==> config.mk <==
export PLATFORM = ihp-sg13g2
export DESIGN_NAME = filt_ctrl_flat
export DESIGN_NICKNAME = d
export VERILOG_FILES = /design/src/rtl/filt_pkg.sv /design/src/rtl/filt_ctrl_if.sv /design/src/rtl/filt_tag_sr.sv /design/src/rtl/filt_ctrl.sv /design/src/flat_wrapper.sv
export SDC_FILE = /design/constraint.sdc
export NUM_CORES = 1
export LEC_CHECK = 0
export BUFFER_PORTS_ARGS = -buffer_cell sg13g2_buf_1
export CORE_MARGIN = 20
export CORE_UTILIZATION = 50
export DETAILED_ROUTE_END_ITERATION = 8
export GPL_TIMING_DRIVEN = 0
export PLACE_DENSITY = 0.72
export SKIP_CTS_REPAIR_TIMING = 1
export SLEW_MARGIN = 20
export SYNTH_ARGS = -nofsm -noshare
export SYNTH_HDL_FRONTEND = slang
export SYNTH_SLANG_ARGS = --single-unit
export TNS_END_PERCENT = 50
==> constraint.sdc <==
create_clock -name clk -period 2.3 [get_ports clk]
set_input_delay 0.23 -clock clk [delete_from_list [all_inputs] [get_ports clk]]
set_output_delay 0.23 -clock clk [all_outputs]
set_load 0.02 [all_outputs]
==> src/rtl/filt_pkg.sv <==
// Shared defaults, controller state encoding and in-flight tag layout for the FIR controller.
package filt_pkg;

  localparam int unsigned NTAPS_DEF    = 15;
  localparam int unsigned DW_DEF       = 20;
  localparam int unsigned YW_DEF       = 40;
  localparam int unsigned FILT_LAT_DEF = 3;

  typedef enum logic [1:0] {
    StRun,
    StSwap,
    StFlush
  } state_e;

  typedef struct packed {
    logic valid;
    logic is_flush;
  } tag_t;

endpackage

==> src/rtl/filt_ctrl_if.sv <==
// Source, configuration, datapath and sink signals of filt_ctrl.
// The slave modport is the controller side; master is the surrounding environment.
interface filt_ctrl_if import filt_pkg::*; #(
  parameter int unsigned NTAPS = NTAPS_DEF,
  parameter int unsigned DW    = DW_DEF,
  parameter int unsigned YW    = YW_DEF
);
  logic                   s_pushin;
  logic signed [DW-1:0]   s_x;
  logic                   s_stop;
  logic                   cfg_we;
  logic [3:0]             cfg_addr;
  logic signed [DW-1:0]   cfg_data;
  logic                   cfg_commit;
  logic                   cfg_busy;
  logic                   f_pushin;
  logic signed [DW-1:0]   f_x;
  logic [NTAPS*DW-1:0]    f_coef;
  logic                   f_pushout;
  logic signed [YW-1:0]   f_y;
  logic                   m_pushout;
  logic signed [YW-1:0]   m_y;
  logic                   err;

  modport slave (
    input  s_pushin, s_x, cfg_we, cfg_addr, cfg_data, cfg_commit, f_pushout, f_y,
    output s_stop, cfg_busy, f_pushin, f_x, f_coef, m_pushout, m_y, err
  );

  modport master (
    output s_pushin, s_x, cfg_we, cfg_addr, cfg_data, cfg_commit, f_pushout, f_y,
    input  s_stop, cfg_busy, f_pushin, f_x, f_coef, m_pushout, m_y, err
  );
endinterface

==> src/rtl/filt_tag_sr.sv <==
// Shift register of {valid, is_flush} tags, one stage per datapath latency cycle.
module filt_tag_sr import filt_pkg::*; #(
  parameter int unsigned FILT_LAT = FILT_LAT_DEF
) (
  input  logic clk,
  input  logic reset,
  input  tag_t tag_i,
  output tag_t head_o
);

  tag_t sr_q [FILT_LAT];

  always_ff @(posedge clk or negedge reset) begin
    if (!reset) begin
      for (int i = 0; i < FILT_LAT; i++) sr_q[i] <= '0;
    end else begin
      sr_q[0] <= tag_i;
      for (int i = 1; i < FILT_LAT; i++) sr_q[i] <= sr_q[i-1];
    end
  end

  assign head_o = sr_q[FILT_LAT-1];

endmodule

==> src/rtl/filt_ctrl.sv <==
// FIR datapath controller: shadow/active coefficient banks, commit swap and result gating.
// Define FILT_CTRL_FLUSH_EN to push NTAPS zero samples after each swap.
module filt_ctrl import filt_pkg::*; #(
  parameter int unsigned NTAPS    = NTAPS_DEF,
  parameter int unsigned DW       = DW_DEF,
  parameter int unsigned YW       = YW_DEF,
  parameter int unsigned FILT_LAT = FILT_LAT_DEF
) (
  input logic        clk,
  input logic        reset,
  filt_ctrl_if.slave bus
);

  localparam int unsigned CW = ($clog2(NTAPS) > 0) ? $clog2(NTAPS) : 1;

  state_e               state_q, state_d;
  logic [CW-1:0]        cnt_q, cnt_d;
  logic signed [DW-1:0] shadow_q [NTAPS];
  logic signed [DW-1:0] active_q [NTAPS];
  logic                 f_pushin_q, f_pushin_d;
  logic signed [DW-1:0] f_x_q, f_x_d;
  logic                 flush_q, flush_d;
  logic                 m_pushout_q, m_pushout_d;
  logic signed [YW-1:0] m_y_q;
  logic                 err_q, err_d;
  logic                 stop;
  logic                 swap_en;
  tag_t                 head;

  always_comb begin
    state_d    = state_q;
    cnt_d      = cnt_q;
    f_pushin_d = 1'b0;
    f_x_d      = '0;
    flush_d    = 1'b0;
    swap_en    = 1'b0;
    stop       = 1'b1;
    unique case (state_q)
      StRun: begin
        // Stall already in the commit cycle so no sample slips past the swap.
        stop       = bus.cfg_commit;
        f_pushin_d = bus.s_pushin & ~bus.cfg_commit;
        f_x_d      = bus.s_x;
        if (bus.cfg_commit) state_d = StSwap;
      end
      StSwap: begin
        swap_en = 1'b1;
`ifdef FILT_CTRL_FLUSH_EN
        state_d = StFlush;
        cnt_d   = CW'(NTAPS - 1);
`else
        state_d = StRun;
`endif
      end
      StFlush: begin
        f_pushin_d = 1'b1;
        flush_d    = 1'b1;
        if (cnt_q == '0) state_d = StRun;
        else             cnt_d   = cnt_q - 1'b1;
      end
      default: state_d = StRun;
    endcase

    m_pushout_d = bus.f_pushout & head.valid & ~head.is_flush;
    err_d       = err_q | (bus.s_pushin & stop) | (bus.f_pushout ^ head.valid);
  end

  always_ff @(posedge clk or negedge reset) begin
    if (!reset) begin
      state_q     <= StRun;
      cnt_q       <= '0;
      f_pushin_q  <= 1'b0;
      f_x_q       <= '0;
      flush_q     <= 1'b0;
      m_pushout_q <= 1'b0;
      m_y_q       <= '0;
      err_q       <= 1'b0;
    end else begin
      state_q     <= state_d;
      cnt_q       <= cnt_d;
      f_pushin_q  <= f_pushin_d;
      f_x_q       <= f_x_d;
      flush_q     <= flush_d;
      m_pushout_q <= m_pushout_d;
      if (m_pushout_d) m_y_q <= bus.f_y;
      err_q       <= err_d;
    end
  end

  // A write in the commit cycle lands in shadow before SWAP copies it.
  always_ff @(posedge clk or negedge reset) begin
    if (!reset) begin
      for (int k = 0; k < NTAPS; k++) begin
        shadow_q[k] <= '0;
        active_q[k] <= '0;
      end
    end else begin
      if (bus.cfg_we && (32'(bus.cfg_addr) < NTAPS)) shadow_q[bus.cfg_addr] <= bus.cfg_data;
      if (swap_en) active_q <= shadow_q;
    end
  end

  filt_tag_sr #(
    .FILT_LAT (FILT_LAT)
  ) u_tag_sr (
    .clk    (clk),
    .reset  (reset),
    .tag_i  ('{valid: f_pushin_q, is_flush: flush_q}),
    .head_o (head)
  );

  for (genvar k = 0; k < NTAPS; k++) begin : g_coef
    assign bus.f_coef[DW*k +: DW] = active_q[k];
  end

  assign bus.s_stop    = reset & stop;
  assign bus.cfg_busy  = reset & stop;
  assign bus.f_pushin  = f_pushin_q;
  assign bus.f_x       = f_x_q;
  assign bus.m_pushout = m_pushout_q;
  assign bus.m_y       = m_y_q;
  assign bus.err       = err_q;

endmodule

==> src/flat_wrapper.sv <==
// flat-port wrapper written by rule: the top's interface ports become plain ports
module filt_ctrl_flat import filt_pkg::*;
#(
  parameter int unsigned NTAPS    = NTAPS_DEF,
  parameter int unsigned DW       = DW_DEF,
  parameter int unsigned YW       = YW_DEF,
  parameter int unsigned FILT_LAT = FILT_LAT_DEF
)
  (clk, reset, bus_s_pushin, bus_s_x, bus_cfg_we, bus_cfg_addr, bus_cfg_data, bus_cfg_commit, bus_f_pushout, bus_f_y, bus_s_stop, bus_cfg_busy, bus_f_pushin, bus_f_x, bus_f_coef, bus_m_pushout, bus_m_y, bus_err);
  filt_ctrl_if #(.NTAPS(NTAPS), .DW(DW), .YW(YW)) bus_i ();
  input logic clk;
  input logic reset;
  input wire logic [$bits(bus_i.s_pushin)-1:0] bus_s_pushin;
  input wire logic [$bits(bus_i.s_x)-1:0] bus_s_x;
  input wire logic [$bits(bus_i.cfg_we)-1:0] bus_cfg_we;
  input wire logic [$bits(bus_i.cfg_addr)-1:0] bus_cfg_addr;
  input wire logic [$bits(bus_i.cfg_data)-1:0] bus_cfg_data;
  input wire logic [$bits(bus_i.cfg_commit)-1:0] bus_cfg_commit;
  input wire logic [$bits(bus_i.f_pushout)-1:0] bus_f_pushout;
  input wire logic [$bits(bus_i.f_y)-1:0] bus_f_y;
  output wire logic [$bits(bus_i.s_stop)-1:0] bus_s_stop;
  output wire logic [$bits(bus_i.cfg_busy)-1:0] bus_cfg_busy;
  output wire logic [$bits(bus_i.f_pushin)-1:0] bus_f_pushin;
  output wire logic [$bits(bus_i.f_x)-1:0] bus_f_x;
  output wire logic [$bits(bus_i.f_coef)-1:0] bus_f_coef;
  output wire logic [$bits(bus_i.m_pushout)-1:0] bus_m_pushout;
  output wire logic [$bits(bus_i.m_y)-1:0] bus_m_y;
  output wire logic [$bits(bus_i.err)-1:0] bus_err;
  assign bus_i.s_pushin = bus_s_pushin;
  assign bus_i.s_x = bus_s_x;
  assign bus_i.cfg_we = bus_cfg_we;
  assign bus_i.cfg_addr = bus_cfg_addr;
  assign bus_i.cfg_data = bus_cfg_data;
  assign bus_i.cfg_commit = bus_cfg_commit;
  assign bus_i.f_pushout = bus_f_pushout;
  assign bus_i.f_y = bus_f_y;
  assign bus_s_stop = bus_i.s_stop;
  assign bus_cfg_busy = bus_i.cfg_busy;
  assign bus_f_pushin = bus_i.f_pushin;
  assign bus_f_x = bus_i.f_x;
  assign bus_f_coef = bus_i.f_coef;
  assign bus_m_pushout = bus_i.m_pushout;
  assign bus_m_y = bus_i.m_y;
  assign bus_err = bus_i.err;
  filt_ctrl #(.NTAPS(NTAPS), .DW(DW), .YW(YW), .FILT_LAT(FILT_LAT)) u_core (.clk(clk), .reset(reset), .bus(bus_i));
endmodule
==> impl_metrics.toml, run 1 <==
[yosys]
ys_types = 20
yosysSeqAreaShare = 0.709
synth_cells = 1474
yosysTopAreaCell = "dfrbpq_1"
synth_compound_area_frac = 0.000393
syn_area_per_cell_um2 = 31.3
synth_simple_gate_area_frac = 0.00976
ys_ff_latch = 667
synth_area_leaders = "dfrbpq_1 (71%), mux2_1 (24%), buf_8 (1.3%)"
synth_xor_xnor_area_share = 0
synth_area_um2 = 46100
synth_comb_area_leader = "multiplexers"
synthesis.nets = 1564
muxShareOfSynthArea = 0.253
synth_top_area_frac = 0.709
yosysWarnings = 1

[cts]
tritoncts = "built"
root_buffer = "buf_16"
cts_buffers = 101
clk_pin_slew_ps = 20
cts_sinks = 667
htree_levels = 4
cts_max_path_buffers = 3
insertion_delay_ps = 350

[floorplanning]
io_pins = 455
core_um2 = 90600
fp.dieH_um = 344
initial_core_util = 0.509
die_x_um = 344
num_tap_cells = 0
dieArea_um2 = 118000
fp-row-count = 79

[sta]
fmaxAchievable_ghz = 0.544
finalHoldViolations = 0
relSlewSlack = 0.816
whs_ps = 37.8
fin_crit_ps = 1840
final-max-slew-violation-count = 0
fin_worst_skew_ps = 8.78
fin_crit_sh = 0.799
worst_pin_slew_ps = 461
grt_setup_unrepaired = "no"
drv_fanout = 1
finalSetupViolations = 0

[hold_path]
holdPathEnd = "u_core.bus.f_x[9]"
hold_depth = 2
min-delay-start = "bus_s_x[9]"
hold_class = "input port to register"

[power_and_ir_drop]
p_per_area_nw_per_um2 = 642
leakage_nw = 2660
irDropWorstVdd_mv = 8.91

[run]
maxCapViolCount = 0

[grt]
grt_antenna_before_repair = 0
gr-usage-all-layers = 0.109
grt_pass1_wl_um = 141000
grt_max_degree = 17
grt.overflow.total = 0
grt_pass1_vias = 16000

[setup_path]
rr_worst_depth = 6
r2r-start = "u_core.state_q[0]"
cp_max_fo = 8
crit_required_ps = 2070
critPathArrivalTime_ps = 1610
timing.rr.end = "u_core.bus.f_coef[264]"
critPathCaptureType = "primary output"
crit_path_start_kind = "register"
worstSetupPathType = "register to primary output"
rrSetupSlack_ps = 720

[placed_design]
gp_congestion = 0.546
dp_hpwl_um = 79600
placed_cell_area_um2 = 50800
io_buffer_count = 431

[final_layout]
stdcell_area_um2 = 56300
syn_to_final_growth_pct = 22.1
nets = 2333
nFillCells = 3899
antenna_cells = 0
layout-drive-gt1-share = 0.0874

[detailed_routing]
drc = 0
drtIter0Drc = 590
vias = 14500
wl_um = 102000
wl_per_cell_um = 45.3
drt_pre_antenna_iters = 4
antenna_left = 0
via_per_inst = 6.43

[outcome]
violations = "max-fanout violations"
status = "finished, violations left"
-- kinds of logic after synthesis --
group,count (synthesis)
simple gates,48
mux,640
buf+inv,117
compound gates,2
flops,667
-- worst max path at each step --
stage | cells past startpoint | start | slack (ps) | endpoint
3_3_place_gp | 1 | reset | -12980 | u_core.bus.f_coef[252]
6_report | 7 | u_core.state_q[0] | 460 | bus_s_stop
2_1_floorplan | 5 | bus_cfg_addr[3] | 1220 | u_core.shadow_q[100]
3_5_place_dp | 7 | reset | 410 | u_core.bus.f_coef[112]
4_1_cts | 7 | u_core.state_q[0] | 400 | bus_s_stop
5_1_grt | 7 | u_core.state_q[0] | 290 | bus_s_stop
-- cell usage in the layout, fill, tap and decap left out, types with 4 or more instances in the layout --
| cell | synthesis | layout |
|---|---|---|
| mux2_1 | 620 | 620 |
| buf_2 | 35 | 35 |
| nor3_1 | 4 | 4 |
| buf_8 | 25 | 25 |
| nor2b_1 | 22 | 22 |
| dfrbpq_1 | 667 | 667 |
| nor2_1 | 9 | 9 |
| dlygate4sd3_1 | 0 | 22 |
| mux2_2 | 20 | 20 |
| buf_1 | 55 | 699 |
| buf_16 | 0 | 114 |
-- sequential cells by signal, indices dropped and copies added, names as in the netlist --
signal and count:
u_core.bus.f_x 20, u_core.u_tag_sr.sr_q 2, u_core.shadow_q 300, u_core.bus.err 1
u_core.state_q 1, u_core.bus.f_pushin 1, u_core.bus.m_pushout 1, u_core.bus.f_coef 300
u_core.bus.m_y 40, u_core.u_tag_sr.head_o 1
-- critical path: stages, from the launching register on --
cell and delay, ps:
dfrbpq_1 180, buf_2 150, buf_1 170, buf_1 260, nor2_1 150, nor2b_1 120
buf_1 90, buf_1 130
-- synthesized netlist by cell type, drive strengths merged --
| library cell | count |
|---|---|
| nor2b | 22 |
| nand3b | 2 |
| inv | 2 |
| and2 | 1 |
| nor2 | 9 |
| nand2b | 3 |
| mux2 | 640 |
| nand2 | 2 |
| or2 | 1 |
| buf | 115 |
| nor3 | 6 |
| dfrbpq | 667 |
| o21ai | 1 |
| a21oi | 1 |
| nor4 | 1 |
| nand3 | 1 |
-- power by group --
| part | switching (mW) | total, mW | internal [mW] |
|---|---|---|---|
| sequential | 1.13 | 20.8 | 19.7 |
| clock | 3.46 | 10.6 | 7.18 |
| combinational | 2.56 | 4.72 | 2.17 |
-- layout make-up --
type                       count  area [um2]  area share
buffer                       115        1310      0.0232
clock buffer                 114        5170      0.0918
inverter                       2        10.9    0.000193
multi-input combinational    690       12100       0.215
sequential                   667       32700       0.580
timing repair buffer         666        5030      0.0894
-- per-layer routing --
layer	share of wire	global-route usage	routed length [um]	vias to the layer above
Metal5	0	0	0	-
Metal4	0.0072	0.000251	730	0
Metal3	0.47	0.181	47500	106
Metal2	0.53	0.262	53700	7101
Metal1	-	-	-	7286
-- metrics by stage --
step                utilization   TNS, ps  instances  setup slack [ps]  total power, mW
global placement          0.544  -8503040       1905            -12980             26.4
CTS                       0.618         0       2232               402             36.3
detailed placement        0.561         0       2118               409             25.6
finish                    0.622         0       2254               463             36.2
global route              0.622         0       2254               292             37.2
floorplan                     -         0       1474              1220             23.4
No activity file was read; power rests on OpenSTA's default activity.
==> inputs of run 2 (changes only) <==
- clock period: 2.3 -> 1.8 ns (I/O delays scaled with it)
==> run 2 against run 1 <==
  * The run still ends with max-fanout violations unresolved
  * Core utilization increased by 0.71 points
  * Setup slack got worse by 310 ps
  * Via count increased by 1.8%
  * First-iteration DRC count increased by 15%
  * Non-clock buffer count increased by 39
  * Critical path depth unchanged
  * Cell count increased by 1.7%
  * Register-to-register slack got worse by 480 ps
  * Sequential cell count unchanged
  * Power increased by 28%
  * Die area unchanged
==> impl_metrics.toml, run 2 (same netlist as run 1, synthesis figures left out) <==
[outcome]
status = "finished, violations left"
violations = "max-fanout violations"

[sta]
fmaxAchievable_ghz = 0.608
finalHoldViolations = 0
drv_fanout = 1
finalSetupViolations = 0
fin_worst_skew_ps = 8.55
fin_crit_ps = 1640
worst_pin_slew_ps = 465
whs_ps = 34.8
relSlewSlack = 0.815
fin_crit_sh = 0.914
fin_ws_ps = 155
final-max-slew-violation-count = 0

[detailed_routing]
drc = 0
via_per_inst = 6.43
vias = 14700
wl_per_cell_um = 45.5
drtIter0Drc = 681
drt_pre_antenna_iters = 4
wl_um = 104000
antenna_left = 0

[setup_path]
critPathCaptureType = "primary output"
critPathArrivalTime_ps = 1460
cp_max_fo = 8
r2r-start = "u_core.state_q[0]"
crit_required_ps = 1620
timing.rr.end = "u_core.bus.f_coef[123]"
rrSetupSlack_ps = 240
worstSetupPathType = "register to primary output"
rr_worst_depth = 6
crit_path_start_kind = "register"
cp-startpoint = "u_core.state_q[0]"
crit_path_end = "bus_s_stop"

[cts]
cts_buffers = 101
htree_levels = 4
tritoncts = "built"
insertion_delay_ps = 340
root_buffer = "buf_16"
clk_pin_slew_ps = 20
cts_max_path_buffers = 3
cts_sinks = 667

[grt]
busiest_layer = "Metal2"
gr-usage-all-layers = 0.109
grt_antenna_before_repair = 0
grt_pass1_wl_um = 141000
grt_max_degree = 17
grt_pass1_vias = 16000
grt_util_metal4 = 0.000251
metal3_usage = 0.181
grt_use_metal2 = 0.262
grt.overflow.total = 0

[placed_design]
io_buffer_count = 431
dp.cells = 2118
dp_slack_ps = -41.5
gp_congestion = 0.546
dp_hpwl_um = 79600

[run]
maxCapViolCount = 0

[final_layout]
nets = 2372
final_cell_mix = "buf_1 (697), dfrbpq_1 (667), mux2_1 (620), buf_16 (114), dlygate4sd3_1 (61)"
antenna_cells = 0
multi_input_area_um2 = 12100
nFillCells = 3836
layout_commonest_cell = "buf_1"
regArea_um2 = 32700
syn_to_final_growth_pct = 23.5
final_cells = 2293
layout-drive-gt1-share = 0.0868

[floorplanning]
die_x_um = 344
io_pins = 455
core_um2 = 90600
dieArea_um2 = 118000
initial_core_util = 0.509
fp-row-count = 79
num_tap_cells = 0
fp.dieH_um = 344

[hold_path]
hold_class = "input port to register"

[power_and_ir_drop]
p_per_area_nw_per_um2 = 813
irDropWorstVdd_mv = 11.4
leakage_nw = 2640
[run 2: changes by cell type in the layout (fill, tap and decap cells not counted)]
cell and delta:
buf_2 +2, dlygate4sd3_1 +39, buf_1 -2
[run 2: metal layers]
metal   part of all wire  vias to the layer above  routed length [um]
Metal1                 -                     7364                   -
Metal2              0.53                     7243               55000
Metal3              0.46                      140               48100
Metal4             0.011                        0                1180
Metal5                 0                        -                   0
[run 2: through the flow]
step / setup TNS (ps) / cell area [um2] / power, mW / util
finish: 0 / 57000 / 46.3 / 0.629
global route: -12.5 / 57000 / 47.6 / 0.629
CTS: -47.9 / 56000 / 46.4 / 0.618
detailed placement: -390 / 50800 / 32.8 / 0.561
global placement: -8803990 / 49200 / 33.7 / 0.544
floorplan: 0 / 46100 / 29.8 / -
[run 2: worst min path at each step]
stage          cells past startpoint                    start                         to
2_1_floorplan                      0  u_core.u_tag_sr.sr_q[3]  u_core.u_tag_sr.head_o[1]
3_3_place_gp                       0  u_core.u_tag_sr.sr_q[5]    u_core.u_tag_sr.sr_q[3]
3_5_place_dp                       0  u_core.u_tag_sr.sr_q[3]  u_core.u_tag_sr.head_o[1]
4_1_cts                            2               bus_s_x[3]          u_core.bus.f_x[3]
5_1_grt                            2              bus_f_y[31]         u_core.bus.m_y[31]
6_report                           2              bus_f_y[31]         u_core.bus.m_y[31]
[run 2: power by group]
part | total, mW | internal [mW] | switching (mW)
registers | 26.6 | 25.1 | 1.45
logic | 6.11 | 2.81 | 3.29
clock network | 13.6 | 9.18 | 4.44
total | 46.3 | 37.1 | 9.18
[run 2: final cells by class]
| class | count | area share |
|---|---|---|
| timing repair buffer | 705 | 0.0996 |
| clock buffer | 114 | 0.0908 |
| buffer | 115 | 0.0230 |
| sequential | 667 | 0.574 |
| multi-input combinational | 690 | 0.213 |
| inverter | 2 | 0.000191 |
[run 2: critical path, cell delays in order, from the launching register on]
cell	delay, ps
dfrbpq_1	180
buf_2	160
buf_2	150
buf_2	170
nor2_1	110
nor2b_1	130
buf_1	100
buf_1	120
